--- src/rtl/instr_fetch_if.sv ---
// Instruction bus between the fetch unit (master) and instruction memory (slave).
// Single-beat reads: req/addr held until a one-cycle ack carrying data.
interface instr_fetch_if;
  logic        req;
  logic [31:0] addr;
  logic        ack;
  logic [31:0] data;

  modport master (output req, output addr, input ack, input data);
  modport slave  (input req, input addr, output ack, output data);
endinterface

--- src/rtl/instr_fetch.sv ---
// Instruction fetch unit: fetches the word at decode's PC and holds it until consumed.
// Optional bus timeout is enabled by defining INSTR_FETCH_TIMEOUT_EN.
module instr_fetch #(
  parameter logic [31:0] NOOP           = 32'h00000013,
  parameter int unsigned TIMEOUT_CYCLES = 255
) (
  input  logic               i_CLK,
  input  logic               i_RST,
  input  logic               i_EN,
  input  logic [31:0]        i_PC,
  instr_fetch_if.master      ibus,
  output logic               o_INSTRUCTION_VALID,
  output logic [31:0]        o_INSTRUCTION,
  output logic [31:0]        o_FETCH_PC,
  output logic               o_FETCH_ERR
);

  localparam logic [1:0] S_IDLE = 2'd0;
  localparam logic [1:0] S_REQ  = 2'd1;
  localparam logic [1:0] S_HOLD = 2'd2;

  logic [1:0] state;
  logic       consume;
  logic       redirect;
  logic       hit;
  logic       aligned;
  logic       timed_out;

  assign consume  = o_INSTRUCTION_VALID & i_EN;
  assign redirect = (i_PC != o_FETCH_PC);
  assign hit      = (ibus.addr == i_PC);
  assign aligned  = (i_PC[1:0] == 2'b00);

`ifdef INSTR_FETCH_TIMEOUT_EN
  localparam logic [7:0] TO_LIMIT = 8'(TIMEOUT_CYCLES);

  logic [7:0] wait_cnt;
  logic [7:0] wait_cnt_nxt;

  assign wait_cnt_nxt = wait_cnt + 8'd1;
  assign timed_out    = ibus.req & ~ibus.ack & (wait_cnt_nxt == TO_LIMIT);

  always_ff @(posedge i_CLK) begin
    if (i_RST) begin
      wait_cnt <= 8'd0;
    end else if ((state == S_REQ) && !ibus.req) begin
      wait_cnt <= 8'd0;
    end else if (ibus.req && !ibus.ack) begin
      wait_cnt <= wait_cnt_nxt;
    end
  end
`else
  logic [31:0] unused_timeout;

  assign timed_out      = 1'b0;
  assign unused_timeout = TIMEOUT_CYCLES;
`endif

  // Within S_REQ, req=0 marks the entry cycle where i_PC is sampled and the
  // request is issued; this is also where a stale fetch gets re-issued.
  always_ff @(posedge i_CLK) begin
    if (i_RST) begin
      state               <= S_IDLE;
      ibus.req            <= 1'b0;
      ibus.addr           <= 32'd0;
      o_INSTRUCTION_VALID <= 1'b0;
      o_INSTRUCTION       <= NOOP;
      o_FETCH_PC          <= 32'd0;
      o_FETCH_ERR         <= 1'b0;
    end else begin
      case (state)
        S_IDLE: state <= S_REQ;

        S_REQ: begin
          if (!ibus.req) begin
            if (aligned) begin
              ibus.req  <= 1'b1;
              ibus.addr <= i_PC;
            end else begin
              o_INSTRUCTION       <= NOOP;
              o_FETCH_PC          <= i_PC;
              o_FETCH_ERR         <= 1'b1;
              o_INSTRUCTION_VALID <= 1'b1;
              state               <= S_HOLD;
            end
          end else if (ibus.ack) begin
            ibus.req <= 1'b0;
            // A response for an address decode has moved away from is dropped.
            if (hit) begin
              o_INSTRUCTION       <= ibus.data;
              o_FETCH_PC          <= ibus.addr;
              o_FETCH_ERR         <= 1'b0;
              o_INSTRUCTION_VALID <= 1'b1;
              state               <= S_HOLD;
            end
          end else if (timed_out) begin
            ibus.req            <= 1'b0;
            o_INSTRUCTION       <= NOOP;
            o_FETCH_PC          <= ibus.addr;
            o_FETCH_ERR         <= 1'b1;
            o_INSTRUCTION_VALID <= 1'b1;
            state               <= S_HOLD;
          end
        end

        S_HOLD: begin
          if (redirect || consume) begin
            o_INSTRUCTION_VALID <= 1'b0;
            o_INSTRUCTION       <= NOOP;
            state               <= S_REQ;
          end
        end

        default: state <= S_IDLE;
      endcase
    end
  end

endmodule

--- src/flat_wrapper.sv ---
// flat-port wrapper written by rule: the top's interface ports become plain ports
module instr_fetch_flat 
#(
  parameter logic [31:0] NOOP           = 32'h00000013,
  parameter int unsigned TIMEOUT_CYCLES = 255
)
  (i_CLK, i_RST, i_EN, i_PC, o_INSTRUCTION_VALID, o_INSTRUCTION, o_FETCH_PC, o_FETCH_ERR, ibus_req, ibus_addr, ibus_ack, ibus_data);
  instr_fetch_if ibus_i ();
  input  logic i_CLK;
  input  logic i_RST;
  input  logic i_EN;
  input  logic [31:0] i_PC;
  output logic o_INSTRUCTION_VALID;
  output logic [31:0] o_INSTRUCTION;
  output logic [31:0] o_FETCH_PC;
  output logic o_FETCH_ERR;
  output wire logic [$bits(ibus_i.req)-1:0] ibus_req;
  output wire logic [$bits(ibus_i.addr)-1:0] ibus_addr;
  input wire logic [$bits(ibus_i.ack)-1:0] ibus_ack;
  input wire logic [$bits(ibus_i.data)-1:0] ibus_data;
  assign ibus_req = ibus_i.req;
  assign ibus_addr = ibus_i.addr;
  assign ibus_i.ack = ibus_ack;
  assign ibus_i.data = ibus_data;
  instr_fetch #(.NOOP(NOOP), .TIMEOUT_CYCLES(TIMEOUT_CYCLES)) u_core (.i_CLK(i_CLK), .i_RST(i_RST), .i_EN(i_EN), .i_PC(i_PC), .ibus(ibus_i), .o_INSTRUCTION_VALID(o_INSTRUCTION_VALID), .o_INSTRUCTION(o_INSTRUCTION), .o_FETCH_PC(o_FETCH_PC), .o_FETCH_ERR(o_FETCH_ERR));
endmodule
--- config.mk ---
export PLATFORM = ihp-sg13g2
export DESIGN_NAME = instr_fetch_flat
export DESIGN_NICKNAME = d
export VERILOG_FILES = /design/src/rtl/instr_fetch_if.sv /design/src/rtl/instr_fetch.sv /design/src/flat_wrapper.sv
export SDC_FILE = /design/constraint.sdc
export NUM_CORES = 1
export LEC_CHECK = 0
export ABC_AREA = 1
export BUFFER_PORTS_ARGS = -buffer_cell sg13g2_buf_2
export CORE_AREA = 18 18 207 154
export CTS_CLUSTER_DIAMETER = 50
export CTS_CLUSTER_SIZE = 7
export DETAILED_ROUTE_END_ITERATION = 16
export DIE_AREA = 0 0 225 172
export GPL_ROUTABILITY_DRIVEN = 0
export PLACE_DENSITY = 0.74
export SETUP_SLACK_MARGIN = 0.02
export SLEW_MARGIN = 40
export SYNTH_ARGS = -nofsm -noshare
export SYNTH_HDL_FRONTEND = slang
export SYNTH_SLANG_ARGS = --single-unit
--- constraint.sdc ---
create_clock -name i_CLK -period 1.2 [get_ports i_CLK]
set_input_delay 0.06 -clock i_CLK [delete_from_list [all_inputs] [get_ports i_CLK]]
set_output_delay 0.06 -clock i_CLK [all_outputs]
set_load 0.02 [all_outputs]
==> results of run 1 <==
layer usage:
| layer | share of wire [%] | wire length, um | global-route usage, % |
|---|---|---|---|
| Metal2 | 53 | 16100 | 25.52 |
| Metal3 | 44 | 13340 | 16.37 |
| Metal4 | 3.2 | 987 | 0.2236 |
| Metal5 | 0.10 | 31 | 0 |
worst max-delay path, stage by stage (launching register included):
cell and delay (ps):
dfrbpq_2 190, xnor2_1 110, nand2_2 120, nor2_2 80, nand2_2 60, nor2_2 70
nand3_1 130, nand2_2 60, nand2_2 120, buf_8 140, buf_8 80, buf_8 70
nor2_2 70, a21oi_2 40, nor2_1 50
flip-flops by register name, summed over array words and instances, names as in the netlist:
signal                      cells
u_core.ibus.req                 1
u_core.state                    2
u_core.o_INSTRUCTION           32
u_core.o_INSTRUCTION_VALID      1
u_core.o_FETCH_ERR              1
u_core.ibus.addr               32
u_core.o_FETCH_PC              32
stage by stage:
step / setup slack (ps) / instance area, um^2 / hold slack [ps] / utilization [%] / TNS [ps]
after floorplan: -60.80 / 11900 / 158.9 / - / -1883
after global placement: -267.7 / 14850 / 234.8 / 59.52 / -15320
after detailed placement: -326.7 / 14850 / 243.1 / 59.52 / -17340
after CTS: -245.7 / 16900 / 0.2608 / 67.71 / -14100
after global routing: -426.3 / 17260 / 3.430 / 69.16 / -26210
final: -316.2 / 17260 / 17.05 / 69.16 / -18360
layout make-up:
class,count,share of cell area (%)
Multi-Input combinational cell,569,31.82
Sequential cell,101,29.23
Timing Repair Buffer,437,27.06
Clock buffer,20,4.468
Tie cell,101,4.247
Inverter,80,2.828
Clock inverter,11,0.3469
final timing paths:
| path | startpoint | end | slack [ps] |
|---|---|---|---|
| setup / recovery | u_core.ibus.addr[27] | u_core.o_FETCH_PC[16] | -320 |
| setup reg to reg | u_core.ibus.addr[27] | u_core.o_FETCH_PC[16] | -320 |
| hold / removal | ibus_data[10] | u_core.o_INSTRUCTION[10] | 20 |
| hold reg to reg | u_core.o_FETCH_ERR | u_core.o_FETCH_ERR | 290 |
report_power, final:
group / internal [mW] / switching (mW)
Clock: 2.05 / 1.07
Sequential: 4.88 / 0.0839
Combinational: 0.970 / 0.989
timing repair:
| item | 4_1_cts | 5_1_grt |
|---|---|---|
| hold buffers | 24 | 0 |
| setup buffers | 33 | 8 |
| hold endpoints to repair | 25 | 0 |
| gates resized for setup | 87 | 71 |
| setup endpoints to repair | 91 | 92 |
| pin swaps | 23 | 25 |
placed cells by master (no fill, tap or decap):
cell | Yosys | layout
dfrbpq_2 | 0 | 54
tiehi | 1 | 101
inv_4 | 1 | 1
inv_8 | 1 | 1
a21oi_1 | 71 | 52
and3_1 | 1 | 1
buf_16 | 0 | 26
nand3_1 | 34 | 34
nand2_2 | 39 | 58
nand2b_1 | 3 | 3
inv_1 | 64 | 70
nand3b_1 | 7 | 7
buf_2 | 10 | 184
a22oi_1 | 2 | 2
nor3_1 | 3 | 3
a21oi_2 | 0 | 19
dfrbpq_1 | 101 | 47
nand2_1 | 131 | 112
xnor2_1 | 32 | 32
dlygate4sd3_1 | 0 | 24
xor2_1 | 3 | 3
buf_4 | 6 | 6
nor2_2 | 9 | 63
buf_8 | 7 | 33
inv_2 | 14 | 19
buf_1 | 22 | 184
nor2b_1 | 14 | 12
o21ai_1 | 71 | 71
nor2b_2 | 28 | 30
nor2_1 | 121 | 67
kinds of logic after synthesis:
group | Yosys count | share of synthesized area, %
AO/OA/AOI/OAI | 144 | 11.85
XOR/XNOR | 35 | 4.596
buffers and inverters | 125 | 8.881
flip-flops | 101 | 44.76
other | 1 | 0.06566
AND/OR/NAND/NOR | 390 | 29.84
==> results_dict.tcl, run 1 <==
set metrics [dict create \
    numClockSinks 101 \
    io_buffers 166 \
    syn_to_final_growth_pct 56.16 \
    cp.required_ps 1370 \
    holdPathStages 4 \
    row_count 35 \
    min_path_type "in2reg" \
    synth_seq_area_share_pct 44.76 \
    hpwlAfterDp_um 23190 \
    synthCells 796 \
    yosys_warnings 1 \
    numCtsBuffers 17 \
    synth_area_leaders "dfrbpq_1 (45%), nand2_1 (8.6%), nor2_1 (7.9%)" \
    hold_viol_final 0 \
    avgViaCountPerCell 4.955 \
    netlist.area_leader.share_pct 44.76 \
    endpoint_kind "flip-flop" \
    grt_remaining_overflow 0 \
    fmax_mhz 659.6 \
    antenna_found_initial 0 \
    p_leak_nw 622.1 \
    synth_largest_area_cell "dfrbpq_1" \
    dp.cells 1234 \
    final_cells 1319 \
    worstPathMaxFanout 6 \
    clk_latency_ps 300 \
    cts_tree "done" \
    ys_top_cells_by_count "nand2_1 (131), nor2_1 (121), dfrbpq_1 (101), a21oi_1 (71), o21ai_1 (71)" \
    netlist_area_um2 11050 \
    die_width_um 225 \
    powerDensity_nw_per_um2 581.8 \
    clkSlewWorstSetupHoldPaths_ps 30 \
    clock_path_buffers 2 \
    grt_pass1_vias 6684 \
    grt_pass1_wl_um 44980 \
    worst_setup_path_start_kind "flip-flop" \
    slew_headroom_pct 90.41 \
    synth_area_per_cell_um2 13.89 \
    nFillCells 1230 \
    synth_cell_types 26 \
    htree_num_levels 4 \
    seq_area_um2 5046 \
    drv_cap 0 \
    final_antenna_net_count 0 \
    num_vias 6535 \
    finalSetupViolations 68 \
    rsz0062_at_grt "yes" \
    status "finished, violations left" \
    drtIter0Drc 288 \
    finalCritPeriodShare_pct 126.3 \
    multi_input_area_um2 5492 \
    dr.pass1.iters 4 \
    layout-drive-gt1-share_pct 37.45 \
    wire_per_inst_um 23.09 \
    ys.flop_type "dfrbpq_1" \
    synth-seq-cells 101 \
    ir_worst_vdd_mv 20.24 \
    fin_ws_ps -316.2 \
    total_power_mw 10.04 \
    reg2reg_depth 14 \
    drv_fanout 1 \
    slew_viol_final 0 \
    route.detailed.drc 0 \
    fin_nets 1375 \
    grt_max_degree 17 \
    start_util_pct 44.29 \
    cts_root_buf "buf_8" \
    core_um2 24960 \
    yosysMostFrequentCell "nand2_1" \
    ios 167 \
    arrival_ps 1690 \
    worst_clock_skew_ps 5.042 \
    violations "max-fanout violations, negative setup slack" \
    grt_util_all_layers_pct 10.23 \
    die_h_um 172 \
    tightestPinTransition_ps 240.5 \
    wl_um 30460 \
    taps 0 \
    critPathKind "reg2reg" \
    die_area_um2 38700 \
    min_period_ps 1516 \
    antennaDiodeCount 0 \
]
No activity file was read; power rests on OpenSTA's default activity.
==> inputs of run 2 (changes only) <==
- MAX_ROUTING_LAYER: not set -> Metal4
- SETUP_SLACK_MARGIN: 0.02 -> 0.1
==> run 2 against run 1 <==
The run still ends with max-fanout violations, negative setup slack unresolved. Register-to-register slack worse by 70 ps. Sequential power about the same. Clock-buffer cell count stayed put. Setup slack got worse by 71 ps. First-iteration DRC count up 37%. Cell area is 4.8% higher. Wire length up 6.2%. Highest routed layer is now Metal4.
==> results_dict.tcl, run 2 (synthesis gave the netlist of run 1 again) <==
set metrics [dict create \
    status "finished, violations left" \
    violations "max-fanout violations, negative setup slack" \
    dr.pass1.iters 4 \
    taps 0 \
    arrival_ps 1760 \
    cpMostUsedCell "buf_1" \
    dp_worst_setup_slack_ps -326.7 \
    hold_viol_final 0 \
    numClockSinks 101 \
    ir_worst_vdd_mv 54.99 \
    core_um2 24960 \
    total_power_mw 10.24 \
    row_count 35 \
    cpPeakStageDelay_ps 190 \
    syn_to_final_growth_pct 63.69 \
    p_sw_share_pct 21.67 \
    cp_cell_sequence "xnor2_1 > nand2_1 > nor2_2 > nand2_2 > nor2_2 > nand3_1 > buf_1 > buf_1 > buf_1 > buf_1 > buf_1 > buf_1 > buf_1 > buf_1 > nand3_1 > a21oi_1" \
    reg2reg_depth 16 \
    slew_viol_final 0 \
    p_sw_mw 2.220 \
    r2r_end "u_core.state[0]" \
    min_path_type "in2reg" \
    fin_nets 1397 \
    setup_tns_ps -21740 \
    grt_util_all_layers_pct 14.28 \
    clock_path_buffers 2 \
    p_leak_nw 602.9 \
    antenna_found_initial 0 \
    clkSlewWorstSetupHoldPaths_ps 30 \
    drv_cap 0 \
    fmax_mhz 630.2 \
    route.detailed.drc 0 \
    die_h_um 172 \
    powerDensity_nw_per_um2 566.1 \
    num_vias 6784 \
    r2r-start "u_core.ibus.addr[0]" \
    clock_power_share_pct 30.7 \
    htree_num_levels 4 \
    fin_area_um2 18090 \
    comb_power_share_pct 20.9 \
    cp.required_ps 1370 \
    place_area_um2 14850 \
    hpwlAfterDp_um 23190 \
    grt_pass1_vias 6709 \
    grt_pass1_wl_um 45120 \
    finalSetupViolations 68 \
    worst_setup_path_start_kind "flip-flop" \
    cts_tree "done" \
    clk_latency_ps 300 \
    cp-endpoint "u_core.state[0]" \
    wire_per_inst_um 24.13 \
    wl_um 32360 \
    antennaDiodeCount 0 \
    numCtsBuffers 17 \
    start_util_pct 44.29 \
    rrSetupSlack_ps -390 \
    top_regs "u_core.ibus.addr: 32 flops, u_core.o_FETCH_PC: 32 flops, u_core.o_INSTRUCTION: 32 flops" \
    cp_slowest_cell "dfrbpq_2" \
    die_width_um 225 \
    io_buffers 166 \
    nFillCells 1112 \
    cts_root_buf "buf_8" \
    final_antenna_net_count 0 \
    critPathKind "reg2reg" \
    grt_remaining_overflow 0 \
    finalCritPeriodShare_pct 132.2 \
    rsz0062_at_grt "yes" \
    worst_clock_skew_ps 5.398 \
    die_area_um2 38700 \
    drtIter0Drc 394 \
    layout_common_cells "buf_1 (197), buf_2 (183), nand2_1 (110)" \
    fin_ws_ps -386.7 \
    grt_max_degree 17 \
    final_common_cell "buf_1" \
    slew_headroom_pct 89.92 \
    worstPathMaxFanout 2 \
    endpoint_kind "flip-flop" \
    min_period_ps 1587 \
    layout-drive-gt1-share_pct 39.60 \
    tightestPinTransition_ps 252.7 \
    seq_power_share_pct 48.5 \
    drv_fanout 1 \
    crit_start "u_core.ibus.addr[0]" \
    avgViaCountPerCell 5.059 \
    ios 167 \
    internal_power_mw 8.022 \
]
run 2: cell types whose count changed in the layout (fill, tap and decap cells not counted), sizes merged:
cell,before,now
buf,433,455
run 2: final cells by class:
class | count | area, um^2 | share of cell area (%)
inverter | 80 | 497.1 | 2.748
sequential | 101 | 5046 | 27.89
tie | 101 | 733.0 | 4.051
clock buffer | 20 | 771.1 | 4.262
timing repair buffer | 459 | 5389 | 29.78
clock inverter | 11 | 59.88 | 0.3309
multi-input combinational | 569 | 5597 | 30.94
run 2: metrics by stage:
step | instances | hold WS (ps) | util [%]
5_1_grt | 1341 | -6.946 | 72.50
2_1_floorplan | 896 | 158.9 | -
3_3_place_gp | 1234 | 234.8 | 59.52
4_1_cts | 1319 | 0.2608 | 67.80
6_report | 1341 | 15.49 | 72.50
3_5_place_dp | 1234 | 243.1 | 59.52
run 2: power by group through the flow:
stage	sequential, mW	clock, mW	combinational (mW)
after detailed placement	5.00	0	1.58
final	4.97	3.14	2.14
after global placement	5.00	0	1.56
after floorplan	5.14	0	0.774
after global routing	4.98	3.30	2.30
after CTS	4.96	3.18	1.84
run 2: critical path, delay by kind of cell, from the launching register on:
family / cells / cell delay (ps)
buffers and inverters: 8 / 560
and+or+nand+nor: 6 / 530
xor gates and xnor gates: 1 / 120
DFF: 1 / 190
AOI/OAI and AO/OA: 1 / 60
run 2: worst min path at each step:
stage,start,end,cells past startpoint
5_1_grt,ibus_data[22],u_core.o_INSTRUCTION[22],4
4_1_cts,i_PC[27],u_core.ibus.addr[27],4
2_1_floorplan,i_PC[21],u_core.ibus.addr[21],2
6_report,ibus_data[10],u_core.o_INSTRUCTION[10],4
3_5_place_dp,i_RST,u_core.o_INSTRUCTION_VALID,2
3_3_place_gp,i_RST,u_core.o_FETCH_PC[15],2
run 2: per-layer routing:
metal	part of all wire (%)	wire length, um	track usage [%]	vias to the layer above
Metal2	53	17080	25.57	2991
Metal3	42	13640	16.35	228
Metal4	5.1	1638	0.2236	0
Metal5	0	0	-	-
Metal1	-	-	-	3565
run 2: timing repair:
action	4_1_cts	5_1_grt
pin swaps	25	35
cloned	0	0
endpoints found under the hold margin	25	0
hold buffers	24	0
setup buffers	30	22
gates resized for setup	90	127
setup endpoints to repair	99	94
